### config.mk
export PLATFORM = asap7
export DESIGN_NAME = alu_arbiter
export DESIGN_NICKNAME = d
export VERILOG_FILES = /design/src/rtl/alu_arbiter.sv
export SDC_FILE = /design/constraint.sdc
export NUM_CORES = 1
export LEC_CHECK = 0
export BUFFER_PORTS_ARGS = -buffer_cell BUFx2_ASAP7_75t_R
export CAP_MARGIN = 30
export CORE_MARGIN = 0.5
export CORE_UTILIZATION = 45
export CORNER = WC
export DETAILED_ROUTE_END_ITERATION = 7
export GPL_ROUTABILITY_DRIVEN = 0
export HOLD_SLACK_MARGIN = 3.0
export PLACE_DENSITY_LB_ADDON = 0.1
export SYNTH_ARGS = -nofsm -noshare
export SYNTH_HDL_FRONTEND = slang
export SYNTH_SLANG_ARGS = --single-unit
### constraint.sdc
# times in ps, capacitances in fF
create_clock -name clk -period 390 [get_ports clk]
set_input_delay 78 -clock clk [delete_from_list [all_inputs] [get_ports clk]]
set_output_delay 78 -clock clk [all_outputs]
set_load 3 [all_outputs]
### src/rtl/alu_arbiter.sv
// alu_arbiter: two-requester round-robin front end for one shared ALU.
// One transaction is in flight at a time: IDLE accepts, EXEC samples the
// ALU, RESP holds the result for the owning requester until it is consumed.
module alu_arbiter #(
  parameter int DATA_W = 32
) (
  input  logic              clk,
  input  logic              rst_n,
  // requester 0
  input  logic              req0_valid,
  output logic              req0_ready,
  input  logic [2:0]        req0_func,
  input  logic [DATA_W-1:0] req0_a,
  input  logic [DATA_W-1:0] req0_b,
  // requester 1
  input  logic              req1_valid,
  output logic              req1_ready,
  input  logic [2:0]        req1_func,
  input  logic [DATA_W-1:0] req1_a,
  input  logic [DATA_W-1:0] req1_b,
  // responses
  output logic              rsp0_valid,
  input  logic              rsp0_ready,
  output logic              rsp1_valid,
  input  logic              rsp1_ready,
  output logic [DATA_W-1:0] rsp_result,
  // shared ALU
  output logic [2:0]        alu_func,
  output logic [DATA_W-1:0] alu_op1,
  output logic [DATA_W-1:0] alu_op2,
  input  logic [DATA_W-1:0] alu_result,
  output logic              busy
);

  typedef enum logic [1:0] {
    IDLE = 2'd0,
    EXEC = 2'd1,
    RESP = 2'd2
  } state_t;

  typedef struct packed {
    logic [2:0]        func;
    logic [DATA_W-1:0] a;
    logic [DATA_W-1:0] b;
  } req_t;

  state_t            state;
  req_t              cap;        // operation captured at accept
  req_t [1:0]        req_in;
  logic [1:0]        vld;
  logic [1:0]        gnt;
  logic [1:0]        rdy;
  logic              owner;
  logic              last_grant;
  logic [DATA_W-1:0] result_q;
  logic              rsp0_q;
  logic              rsp1_q;
  logic              busy_q;
  logic              rsp_done;

  assign req_in[0] = {req0_func, req0_a, req0_b};
  assign req_in[1] = {req1_func, req1_a, req1_b};
  assign vld       = {req1_valid, req0_valid};

  // Round-robin grant: a lone valid wins; on a tie the requester that was
  // not granted last time wins. last_grant resets to 1 so req0 wins first.
  always_comb begin
    gnt    = 2'b00;
    gnt[0] = vld[0] & (~vld[1] | last_grant);
    gnt[1] = vld[1] & (~vld[0] | ~last_grant);
  end

  // Ready only while idle; never in the response handshake cycle since the
  // FSM is still in RESP then.
  assign rdy        = gnt & {2{state == IDLE}};
  assign req0_ready = rdy[0];
  assign req1_ready = rdy[1];

  // Non-owner rsp_ready is masked by the owner-specific valid.
  assign rsp_done = (rsp0_q & rsp0_ready) | (rsp1_q & rsp1_ready);

  // Transaction FSM with registered response valids and busy.
  always_ff @(posedge clk or negedge rst_n) begin
    if (!rst_n) begin
      state      <= IDLE;
      cap        <= '0;
      owner      <= 1'b0;
      last_grant <= 1'b1;
      result_q   <= '0;
      rsp0_q     <= 1'b0;
      rsp1_q     <= 1'b0;
      busy_q     <= 1'b0;
    end else begin
      case (state)
        IDLE: begin
          if (|rdy) begin
            cap        <= rdy[1] ? req_in[1] : req_in[0];
            owner      <= rdy[1];
            last_grant <= rdy[1];
            busy_q     <= 1'b1;
            state      <= EXEC;
          end
        end
        EXEC: begin
          // Operands have been stable on the ALU for the whole cycle.
          result_q <= alu_result;
          rsp0_q   <= ~owner;
          rsp1_q   <= owner;
          state    <= RESP;
        end
        RESP: begin
          if (rsp_done) begin
            rsp0_q <= 1'b0;
            rsp1_q <= 1'b0;
            busy_q <= 1'b0;
            state  <= IDLE;
          end
        end
        default: begin
          rsp0_q <= 1'b0;
          rsp1_q <= 1'b0;
          busy_q <= 1'b0;
          state  <= IDLE;
        end
      endcase
    end
  end

  assign alu_func   = cap.func;
  assign alu_op1    = cap.a;
  assign alu_op2    = cap.b;
  assign rsp_result = result_q;
  assign rsp0_valid = rsp0_q;
  assign rsp1_valid = rsp1_q;
  assign busy       = busy_q;

endmodule
Word-level counts from Yosys, hierarchy flattened. Index checks and enable logic that the tools add are counted. W data, S select, Z words.

Equality and inequality tests: 4. Multiplexer cells: 9. Bitwise operators: 14. Reduce and logical (&&, ||, !) cells: 6.

Operators with widths (number): $mux W67 (1); $pmux W1 S3 (3); $not A1 Y1 (6); $pmux W2 S3 (1); $reduce_and A2 Y1 (3); $and A1 B1 Y1 (4); $mux W2 (2); $or A1 B1 Y1 (3); $reduce_and A3 Y1 (1); $and A2 B2 Y2 (1); $eq A2 B1 Y1 const B (1); $eq A2 B2 Y1 const B (1); $logic_not A2 Y1 (1); $mux W1 (2); $ne A2 B1 Y1 const B (1); $ne A2 B2 Y1 const B (1); $reduce_or A2 Y1 (1).

Flip-flop bits (word level): 106. Word-level logic and storage cells: 43.

Depth between registers and ports, before layout. Gate-level depths: netlist of the first run.

Depth after elaboration: 7. Gate-level depth with buffers: 9. Mapped depth without buffers: 5.

Worst setup path after synthesis of the first run. No wires, ideal clock.

Path kind: register to register. Start: register state[1]. End: register cap (netlist bit alu_op2[15]). Library setup time: 10.9 ps. Data arrival time: 399.5 ps. Data required time: 379.1 ps. Slack: -20.4 ps. Stages on the path, launching flop included: 10. Path buffers: 4. Clock period less this slack: 410.4 ps. Cells stage by stage: DFFASRHQNx1 -> BUFx6f -> NAND3x1 -> AO21x2 -> INVx2 -> BUFx6f -> BUFx3 -> OR3x1 -> OA211x2 -> BUFx3.

Longest elaborated chain between the ends: 4.

RTL lines: from (decl) (RTL line 47) `state_t state;`; from (signal assigned) (RTL line 85) `state <= IDLE;`; from (signal assigned) (RTL line 101) `state <= EXEC;`; from (signal assigned) (RTL line 109) `state <= RESP;`; $logic_not A2 Y1 (*) (RTL line 75, 94); $and A2 B2 Y2 (RTL line 75) `assign rdy = gnt & {2{state == IDLE}};`; $reduce_or A2 Y1 (RTL line 96) `if (|rdy) begin`; $reduce_and A2 Y1 (no source line); to (signal assigned) (RTL line 97) `cap <= rdy[1] ? req_in[1] : req_in[0];`; to (decl) (RTL line 48) `req_t cap;`.

Every way passes the cells marked *; elsewhere a longest branch is shown, timed or not. A chain may end at the register's enable or synchronous reset.

Worst setup path in the final report of the first run.
Start: register state[0]. End: output req0_ready.

Longest elaborated chain between the ends: 2.

RTL lines: $logic_not A2 Y1 (RTL line 75); $and A2 B2 Y2 (RTL line 75); to (decl) (RTL line 11) `output logic req0_ready,`.

No other way between the ends.

==> metrics, run 1 <==
Hold Path End=rsp_result[26]; setup slack after layout=-56.2 ps; max capacitance violation total=0; DP Cell Count=about 1000; Leakage=1.19 uW; vias=7163; Syn Inst Count=608; Clock Path Buffers=2; YS warnings=1; crit path DAT=roughly 370 ps; fmax=2.24 GHz; DRC=0; io pins=276; Hold Violations, Final=0; Yosys cell types=19; WHS Path Cells=3; Power Density=14600 nW/um^2; hpwl dp=1430 um; Reg clk slew, reported paths=roughly 50 ps; DR iter-0 viols=202; crit path kind=flop to output port; Detail Route Antenna Nets=0; post-DR vias/cell=6.78; row count=roughly 50; Tot GR Track Use=12.3%; worst reg2reg path depth=9; Least-Margin Pin Slew=170 ps; Clock Tree Root=BUFx4; CTS Sinks=106; status=finished, violations left; Worst EP required=312 ps; synthesized area per cell=about 0.13 sq um; starting density of the core=a little under half; vias in the first global route=just under 7000; Crit. End Element=output port; Worst setup startpoint=state[0]; area post-placement=a little over 100 sq um; reg2reg start=state[0]; Mapped Area=81.5 sq um; H-Tree Depth=3; FF+latch count, synth=106; Die Y-Extent=14.5 um; First-pass DRT Iterations=3; peak supply drop=between 4000 and 5000 uV; ANT cells=0; Fillers=952; drt wl/cell=about 2.1 um; routed wire length=2190 um; Final period util=114%; Worst setup SP type=flop; Hold Startpoint=alu_result[26]; Std-Cell Core Area=177 sq um; slew margin rel.=47.0%; Setup violations, final=70; failing checks=negative setup slack; grt ovf=0; Final Max Tran Viols=0; largest net degree at the start of global routing=43; post-layout instance area=114 sq um; RSZ-0062 raised after global routing=yes; fin cells=1057; full die area=between 200 and 250 sq um; most frequent cells in the layout=286 x BUFx2, 134 x OR3x1, 107 x INVx1; CTS Buf Count=9; post-synthesis sequential area ratio=between 40% and 50%; commonest non-fill, non-tap cell in the layout=BUFx2; worst skew pair latency=around 100 ps; Die W=~14 um; R2R setup slack=-49 ps; Worst R2R End=alu_op2[31]; nets=~1100; CP max FO=2; HP Class=input pin to flop; port bufs=about 280; area grow syn2layout=39.6%; share of post-route cells with drive strength above 1=44.9%; CTS tree=done; first-pass GRT wire length=between 3000 and 4000 um; Final Critical Period=446 ps; worst-case clock skew=9.31 ps
-- cells in the mapped netlist --
cell type    instances  area (sq um)
INVx1              107          4.68
AO21x2               1         0.102
BUFx2               49          3.57
AO22x1               1         0.131
TIEHIx1              1        0.0437
BUFx6f               9          1.31
OAI22x1              2         0.292
DFFASRHQNx1        106          40.2
AO21x1              33          2.89
OA211x2             68          7.93
NAND3x1              1         0.160
OR3x1              134          11.7
AND3x1              32          2.80
BUFx3               55          4.81
OAI21x1              4         0.467
INVx2                2         0.117
AND2x2               1        0.0875
AOI22x1              1         0.146
NAND2x1              1        0.0875
-- per-layer routing --
| metal | wire, um | share of wire [%] | global-route usage, % |
|---|---|---|---|
| M3 | 1010 | 46 | 23.2 |
| M6 | 0 | 0 | 0 |
| M2 | 761 | 35 | 28.9 |
| M7 | 0 | 0 | 0 |
| M5 | 121 | 5.5 | 4.95 |
| M4 | 293 | 13 | 4.02 |
-- critical path, cell delays in order (launching register included) --
cell and delay, ps:
DFFASRHQNx1 111, BUFx3 41, AND2x4 28, OA211x2 57, BUFx6f 32
-- worst max path at each step --
stage | end | cells past startpoint
floorplan | alu_op2[15] | 9
global placement | alu_op2[19] | 6
detailed placement | alu_op2[18] | 6
CTS | req0_ready | 4
global route | req0_ready | 4
finish | req0_ready | 4
-- final cells by class --
type,instances,area [sq um],share of cell area (%)
clock inverters,6,0.831,0.730
multi-input cells,279,26.9,23.6
clock buffers,10,0.991,0.871
inverters,109,4.90,4.30
flip-flops and latches,106,40.2,35.3
well taps,98,2.86,2.51
tie cells,106,4.64,4.07
repair buffers,343,32.5,28.6
-- through the flow --
stage               TNS (ps)  util (%)  setup slack [ps]  hold slack (ps)  power [uW]
floorplan               -799         -             -14.7             35.2        1260
global placement       -56.9      57.7             -3.11             83.3        1300
detailed placement     -86.9      57.7             -4.93             83.6        1310
CTS                    -2073      63.0             -57.6             14.6        1620
global route           -3464      64.2             -72.4             8.98        1720
finish                 -2697      64.2             -56.2             17.6        1670
-- power by group --
group,leakage [uW],switching (uW),internal (uW)
combinational,0.892,510,537
sequential,0.268,38.7,445
clock,0.0263,90.4,43.0
-- logic make-up (layout without fill, tap and decap cells) --
group | Yosys count | count (layout) | share of synthesized area [%]
buffers and inverters | 222 | 468 | 17.8
and+or+nand+nor | 169 | 169 | 18.2
AOI/OAI and AO/OA | 110 | 110 | 14.7
DFF | 106 | 106 | 49.3
other | 1 | 106 | 0.0536
-- registers in the layout, summed over array words and instances (netlist names) --
signal,count
last_grant,1
rsp0_valid,1
owner,1
busy,1
alu_op2,32
rsp_result,32
alu_op1,32
rsp1_valid,1
alu_func,3
state,2
-- what timing repair did --
item,CTS,global route
hold endpoints to repair,12,0
pin swaps,1,8
gates resized for setup,98,25
cloned,17,5
setup buffers,16,7
hold buffers,1,0
endpoints found under the setup margin,68,70
Power figures use the tool's default switching activity.
==> run 2: changes to the inputs <==
Settings changed: ABC_AREA from default to 1, CORE_UTILIZATION 45 to 47.
==> metrics, run 2 <==
Levels on crit path=4 (unchanged); crit-path cells=INVx2 -> AOI21x1 -> AND2x4 -> BUFx6f; CTS tree=done; routed wire length=2110 um (-3.7%); ANT cells=0 (unchanged); CP peak stage delay=112 ps (+2 ps); area post-placement=120 sq um (+17%); slew margin rel.=44.1% (-2.9 points); area grow syn2layout=34.7%; RSZ-0062 raised after global routing=yes; hpwl dp=1570 um (+9.6%); most frequent cells after synthesis=108 x INVx1, 106 x DFFASRHQNx1, 99 x AND3x1; post-layout instance area=128 sq um (+12%); fmax=2.52 GHz (+12%); full die area=231 sq um (+11%); Synth Flop Type=DFFASRHQNx1; CP max FO=2 (unchanged); HP Class=input pin to flop; share of post-route cells with drive strength above 1=47.7% (+2.8 points); Power Density=2510 nW/um^2 (-83%); Setup violations, final=2 (-97%); Worst EP required=312 ps (about the same); First-pass DRT Iterations=4 (+1); ys async rst share=100% (unchanged); crit path DAT=319 ps (-49 ps); Hold Violations, Final=0 (unchanged); crit path kind=flop to output port; CTS Buf Count=9 (unchanged); peak supply drop=1500 uV (-65%); YS warnings=1 (unchanged); reg2reg start=last_grant; vias in the first global route=7085 (+4.7%); pre-CTS WS=28.5 ps (+33.4 ps); slowest CP cell=DFFASRHQNx1; DP Cell Count=1154 (+16%); R2R setup slack=10 ps (+60 ps); largest net degree at the start of global routing=68 (+58%); commonest non-fill, non-tap cell in the layout=BUFx2; Final Critical Period=397 ps (-48.8 ps); Die W=15.2 um (+5.2%); Leakage=1.75 uW (+48%); post-DR vias/cell=6.01 (-11%); failing checks=negative setup slack; FF+latch count, synth=106 (unchanged); Die Y-Extent=15.2 um (+5.2%); first-pass GRT wire length=3350 um (+1.7%); setup slack after layout=-7.32 ps (+48.8 ps); M2 WL=757 um (-0.53%); Syn Inst Count=681 (+12%); M3 Wirelength=978 um (-3.5%); Worst setup SP type=flop; Hold Startpoint=req0_b[20]; Final Max Tran Viols=0 (unchanged); Hold Path End=alu_op2[20]; Synth top area share=42.3% (-7.0 points); Reg clk slew, reported paths=49 ps (about the same); DRC=0 (unchanged); fin cells=1242 (+18%); port bufs=275 (unchanged); row count=52 (+6.1%); most frequent cells in the layout=347 x BUFx2, 108 x INVx1, 106 x DFFASRHQNx1, 106 x TIEHIx1, 99 x AND3x1; DR iter-0 viols=188 (-6.9%); Least-Margin Pin Slew=179 ps (+9.34 ps); worst skew pair latency=97 ps (-3 ps); most common cell in the synthesized netlist=INVx1; Detail Route Antenna Nets=0 (unchanged); max capacitance violation total=0 (unchanged); drt wl/cell=1.70 um (-18%); Std-Cell Core Area=199 sq um (+12%); status=finished, violations left; Crit. End Element=output port; Fillers=1204 (+26%); WP buf/inv=2 (unchanged); Yosys top cell by area=DFFASRHQNx1; io pins=276 (unchanged); Final period util=102% (-13 points); CTS Sinks=106 (unchanged); Mapped Area=94.9 sq um (+16%); worst reg2reg path depth=7 (-2); WHS Path Cells=3 (unchanged); vias=7462 (+4.2%); Yosys cell types=19 (unchanged); starting density of the core=47.8% (+1.8 points); Clock Tree Root=BUFx4; nets=1306 (+16%); Worst R2R End=owner; routed wl M4=276 um (-5.8%); worst-case clock skew=7.68 ps (-1.63 ps); H-Tree Depth=3 (unchanged); Top Family by Delay on Critical Path=flip-flops; Clock Path Buffers=2 (unchanged); post-synthesis sequential area ratio=42.3% (-7.0 points); synth top area cells=DFFASRHQNx1 42%, NAND2x2 10%, AND3x1 9.1%; synthesized area per cell=0.139 sq um (+4.0%); grt ovf=0 (unchanged); Tot GR Track Use=11.3% (-1.1 points)
[run 2: cell count changes in the layout (fill, tap and decap cells not counted), sizes merged, moves of 2 or more]
cell   previous run  this run
INV             114       183
AND3             32        99
OR3             134         0
AOI21             0        70
OAI22             2         0
AND2              1         6
OAI21             4        71
NAND2             1        67
BUF             353       393
OA211            68         0
[run 2: metal layers]
layer | part of all wire (%) | up-vias | global-route usage [%]
M4 | 13 | 152 | 3.85
M1 | - | 2898 | -
M6 | 0 | 0 | 0
M3 | 46 | 529 | 21.5
M2 | 36 | 3883 | 26.8
M7 | 0 | - | 0
M5 | 4.6 | 0 | 3.37
[run 2: worst max-delay path by stage]
| stage | startpoint | to |
|---|---|---|
| after CTS | last_grant | req1_ready |
| final | last_grant | req1_ready |
| after global placement | last_grant | owner |
| after global routing | last_grant | req1_ready |
| after detailed placement | last_grant | owner |
| after floorplan | state[1] | req0_ready |
[run 2: cell families after synthesis]
family | after synthesis | synth area share [%]
compound gates | 177 | 20.8
flops | 106 | 42.3
buf+inv | 224 | 16.6
simple gates | 173 | 20.2
other cells | 1 | 0.0461
[run 2: worst reg2reg max path: stages (launching register included)]
cell,delay (ps)
DFFASRHQNx1,112
INVx2,23
AOI21x1,22
BUFx2,38
OAI21x1,34
BUFx6f,44
BUFx12f,42
AO21x2,36
[run 2: timing repair]
action | 4_1_cts | 5_1_grt
setup endpoints to repair | 2 | 71
cloned | 0 | 1
hold endpoints to repair | 55 | 24
setup buffers | 7 | 9
pin swaps | 4 | 4
resized for setup | 14 | 8
hold buffers | 32 | 24
[run 2: final cells by class]
class                   count  area (sq um)  area share [%]
flip-flops and latches    106          40.2            31.4
well taps                 104          3.03            2.37
tie cells                 106          4.64            3.63
repair buffers            383          30.6            24.0
clock inverters             5         0.481           0.376
inverters                 178          8.81            6.89
clock buffers              10          1.09           0.855
multi-input cells         350          39.0            30.5
[run 2: power by group]
part	total (uW)	switching (uW)	internal [uW]
Sequential	136	0	135
Clock	132	86.5	45.7
Combinational	53.3	25.9	25.9
Total	321	112	207
[run 2: per-stage QoR]
stage          util (%)  hold slack [ps]  setup TNS, ps  power, uW
3_5_place_dp       60.3             84.9              0        186
6_report           64.4             6.17          -10.3        321
2_1_floorplan         -             35.2              0        154
3_3_place_gp       60.3             84.4              0        186
4_1_cts            62.9             3.01          -78.5        320
5_1_grt            64.4             3.45          -66.7        334
==> run 3: changes to the inputs <==
Settings changed: BUFFER_PORTS_ARGS -buffer_cell BUFx2_ASAP7_75t_R to default, CORE_UTILIZATION 47 to 49, DONT_BUFFER_PORTS from default to 1, GPL_TIMING_DRIVEN from default to 0.
==> metrics, run 3 (synthesis results as in run 2) <==
status=finished, violations left; failing checks=negative setup slack; largest net degree at the start of global routing=107 (+57%); routed wl M4=259 um (-6.2%); Detail Route Antenna Nets=0 (unchanged); setup slack after layout=-34.3 ps (-26.9 ps); drt wl/cell=1.90 um (+12%); Final Max Tran Viols=0 (unchanged); RSZ-0062 raised after global routing=yes; share of post-route cells with drive strength above 1=43.0% (-4.8 points); area grow syn2layout=28.7%; routed wire length=2180 um (+3.1%); final core utilization=63.9% (-0.43 points); area post-placement=102 sq um (-14%); Die W=14.9 um (-1.9%); Setup violations, final=52 (+50); Final Critical Period=424 ps (+26.9 ps); Final period util=109% (+6.9 points); post-layout instance area=122 sq um (-4.4%); worst reg2reg path depth=7 (unchanged); Worst setup SP type=flop; post-DR vias/cell=6.36 (+5.8%); Crit. End Element=output port; Clock Path Buffers=2 (unchanged); Least-Margin Pin Slew=285 ps (+106 ps); Worst EP required=312 ps (about the same); peak supply drop=1360 uV (-9.5%); Hold Violations, Final=0 (unchanged); max capacitance violation total=0 (unchanged); crit-path cells=BUFx3 -> AOI21x1 -> AND2x6 -> BUFx12f; reg2reg start=last_grant; full die area=223 sq um (-3.8%); Leakage=1.61 uW (-8.2%); Top Family by Delay on Critical Path=flip-flops; DRC=0 (unchanged); nets=1210 (-7.4%); DR iter-0 viols=115 (-39%); ANT cells=0 (unchanged); slowest CP cell=DFFASRHQNx1; crit path DAT=346 ps (+27 ps); R2R setup slack=-14 ps (-24 ps); starting density of the core=49.7% (+1.9 points); Std-Cell Core Area=191 sq um (-3.8%); DP Cell Count=888 (-23%); hpwl dp=1520 um (-3.2%); H-Tree Depth=3 (unchanged); M3 Wirelength=1090 um (+11%); Tot GR Track Use=11.6% (+0.33 points); Critical Path End=req0_ready; First-pass DRT Iterations=5 (+1); row count=51 (-1.9%); CP peak stage delay=110 ps (-2 ps); WP buf/inv=2 (unchanged); Power Density=2630 nW/um^2 (+4.6%); slew margin rel.=11.0% (-33 points); Clock Tree Root=BUFx4; port bufs=0 (-100%); Reg clk slew, reported paths=51 ps (+2 ps); M2 WL=708 um (-6.5%); crit path kind=flop to output port; fin cells=1145 (-7.8%); vias=7280 (-2.4%); Post-Route Setup TNS=-418 ps (-408 ps); grt ovf=0 (unchanged); worst-case clock skew=6.23 ps (-1.46 ps); io pins=276 (unchanged); CTS Sinks=106 (unchanged); final hold slack=6.73 ps (+0.557 ps); Levels on crit path=4 (unchanged); Worst setup startpoint=last_grant; fmax=2.36 GHz (-6.3%); CTS tree=done; first-pass GRT wire length=3370 um (+0.39%); Worst R2R End=alu_op1[23]; CTS Buf Count=9 (unchanged); HP Class=input pin to async pin; most frequent cells in the layout=252 x BUFx2, 108 x INVx1, 106 x DFFASRHQNx1, 106 x TIEHIx1, 99 x AND3x1; worst skew pair latency=97 ps (about the same); commonest non-fill, non-tap cell in the layout=BUFx2; CP max FO=5 (+3); Die Y-Extent=14.9 um (-1.9%); vias in the first global route=7018 (-0.95%)
## run 3: repair_timing
action                                  4_1_cts  5_1_grt
setup buffers                                10        1
endpoints found under the setup margin        2       68
pin swaps                                     4        1
gates cloned                                  2        1
hold endpoints to repair                    205       54
hold buffers                                184       46
## run 3: final cells by class
class | count | area, sq um
buffer | 43 | 6.60
clock buffer | 10 | 0.991
clock inverter | 6 | 0.831
fill | 976 | 68.9
inverter | 178 | 8.81
multi-input combinational | 350 | 39.0
sequential | 106 | 40.2
tap | 102 | 2.97
tie | 106 | 4.64
timing repair buffer | 244 | 18.2
## run 3: power by group
| group | switching (uW) | internal (uW) | total (uW) |
|---|---|---|---|
| clock network | 89.7 | 43.1 | 133 |
| logic | 26.1 | 25.2 | 52.7 |
| registers | 0 | 135 | 136 |
## run 3: worst register-to-register path: stages, from the launching register on
cell and delay (ps):
DFFASRHQNx1 110, BUFx3 40, AOI21x1 26, AND2x6 43
BUFx3 59, BUFx4f 60, AOI21x1 25, OAI21x1 19
## run 3: worst min path at each step
stage | start | endpoint | slack (ps) | cells after the start
2_1_floorplan | rst_n | last_grant | 35 | 0
3_3_place_gp | rst_n | rsp_result[4] | 52 | 0
3_5_place_dp | rst_n | rsp_result[4] | 52 | 0
4_1_cts | req1_a[27] | alu_op1[27] | -0.5 | 3
5_1_grt | req1_a[29] | alu_op1[29] | 3 | 3
6_report | rst_n | rsp_result[4] | 7 | 2
## run 3: per-stage QoR
| stage | total power [uW] | setup slack (ps) |
|---|---|---|
| 6_report | 321 | -34.3 |
| 5_1_grt | 334 | -49.7 |
| 4_1_cts | 317 | -36.8 |
| 3_5_place_dp | 155 | 1.44 |
| 3_3_place_gp | 155 | 2.92 |
| 2_1_floorplan | 154 | 42.6 |
## run 3: layer usage
| layer | vias up | track usage [%] | share of wire, % |
|---|---|---|---|
| M1 | 2707 | - | - |
| M2 | 3888 | 24.1 | 33 |
| M3 | 532 | 23.7 | 50 |
| M4 | 153 | 4.66 | 12 |
| M5 | 0 | 4.44 | 5.4 |
| M6 | 0 | 0 | 0 |
| M7 | - | 0 | 0 |
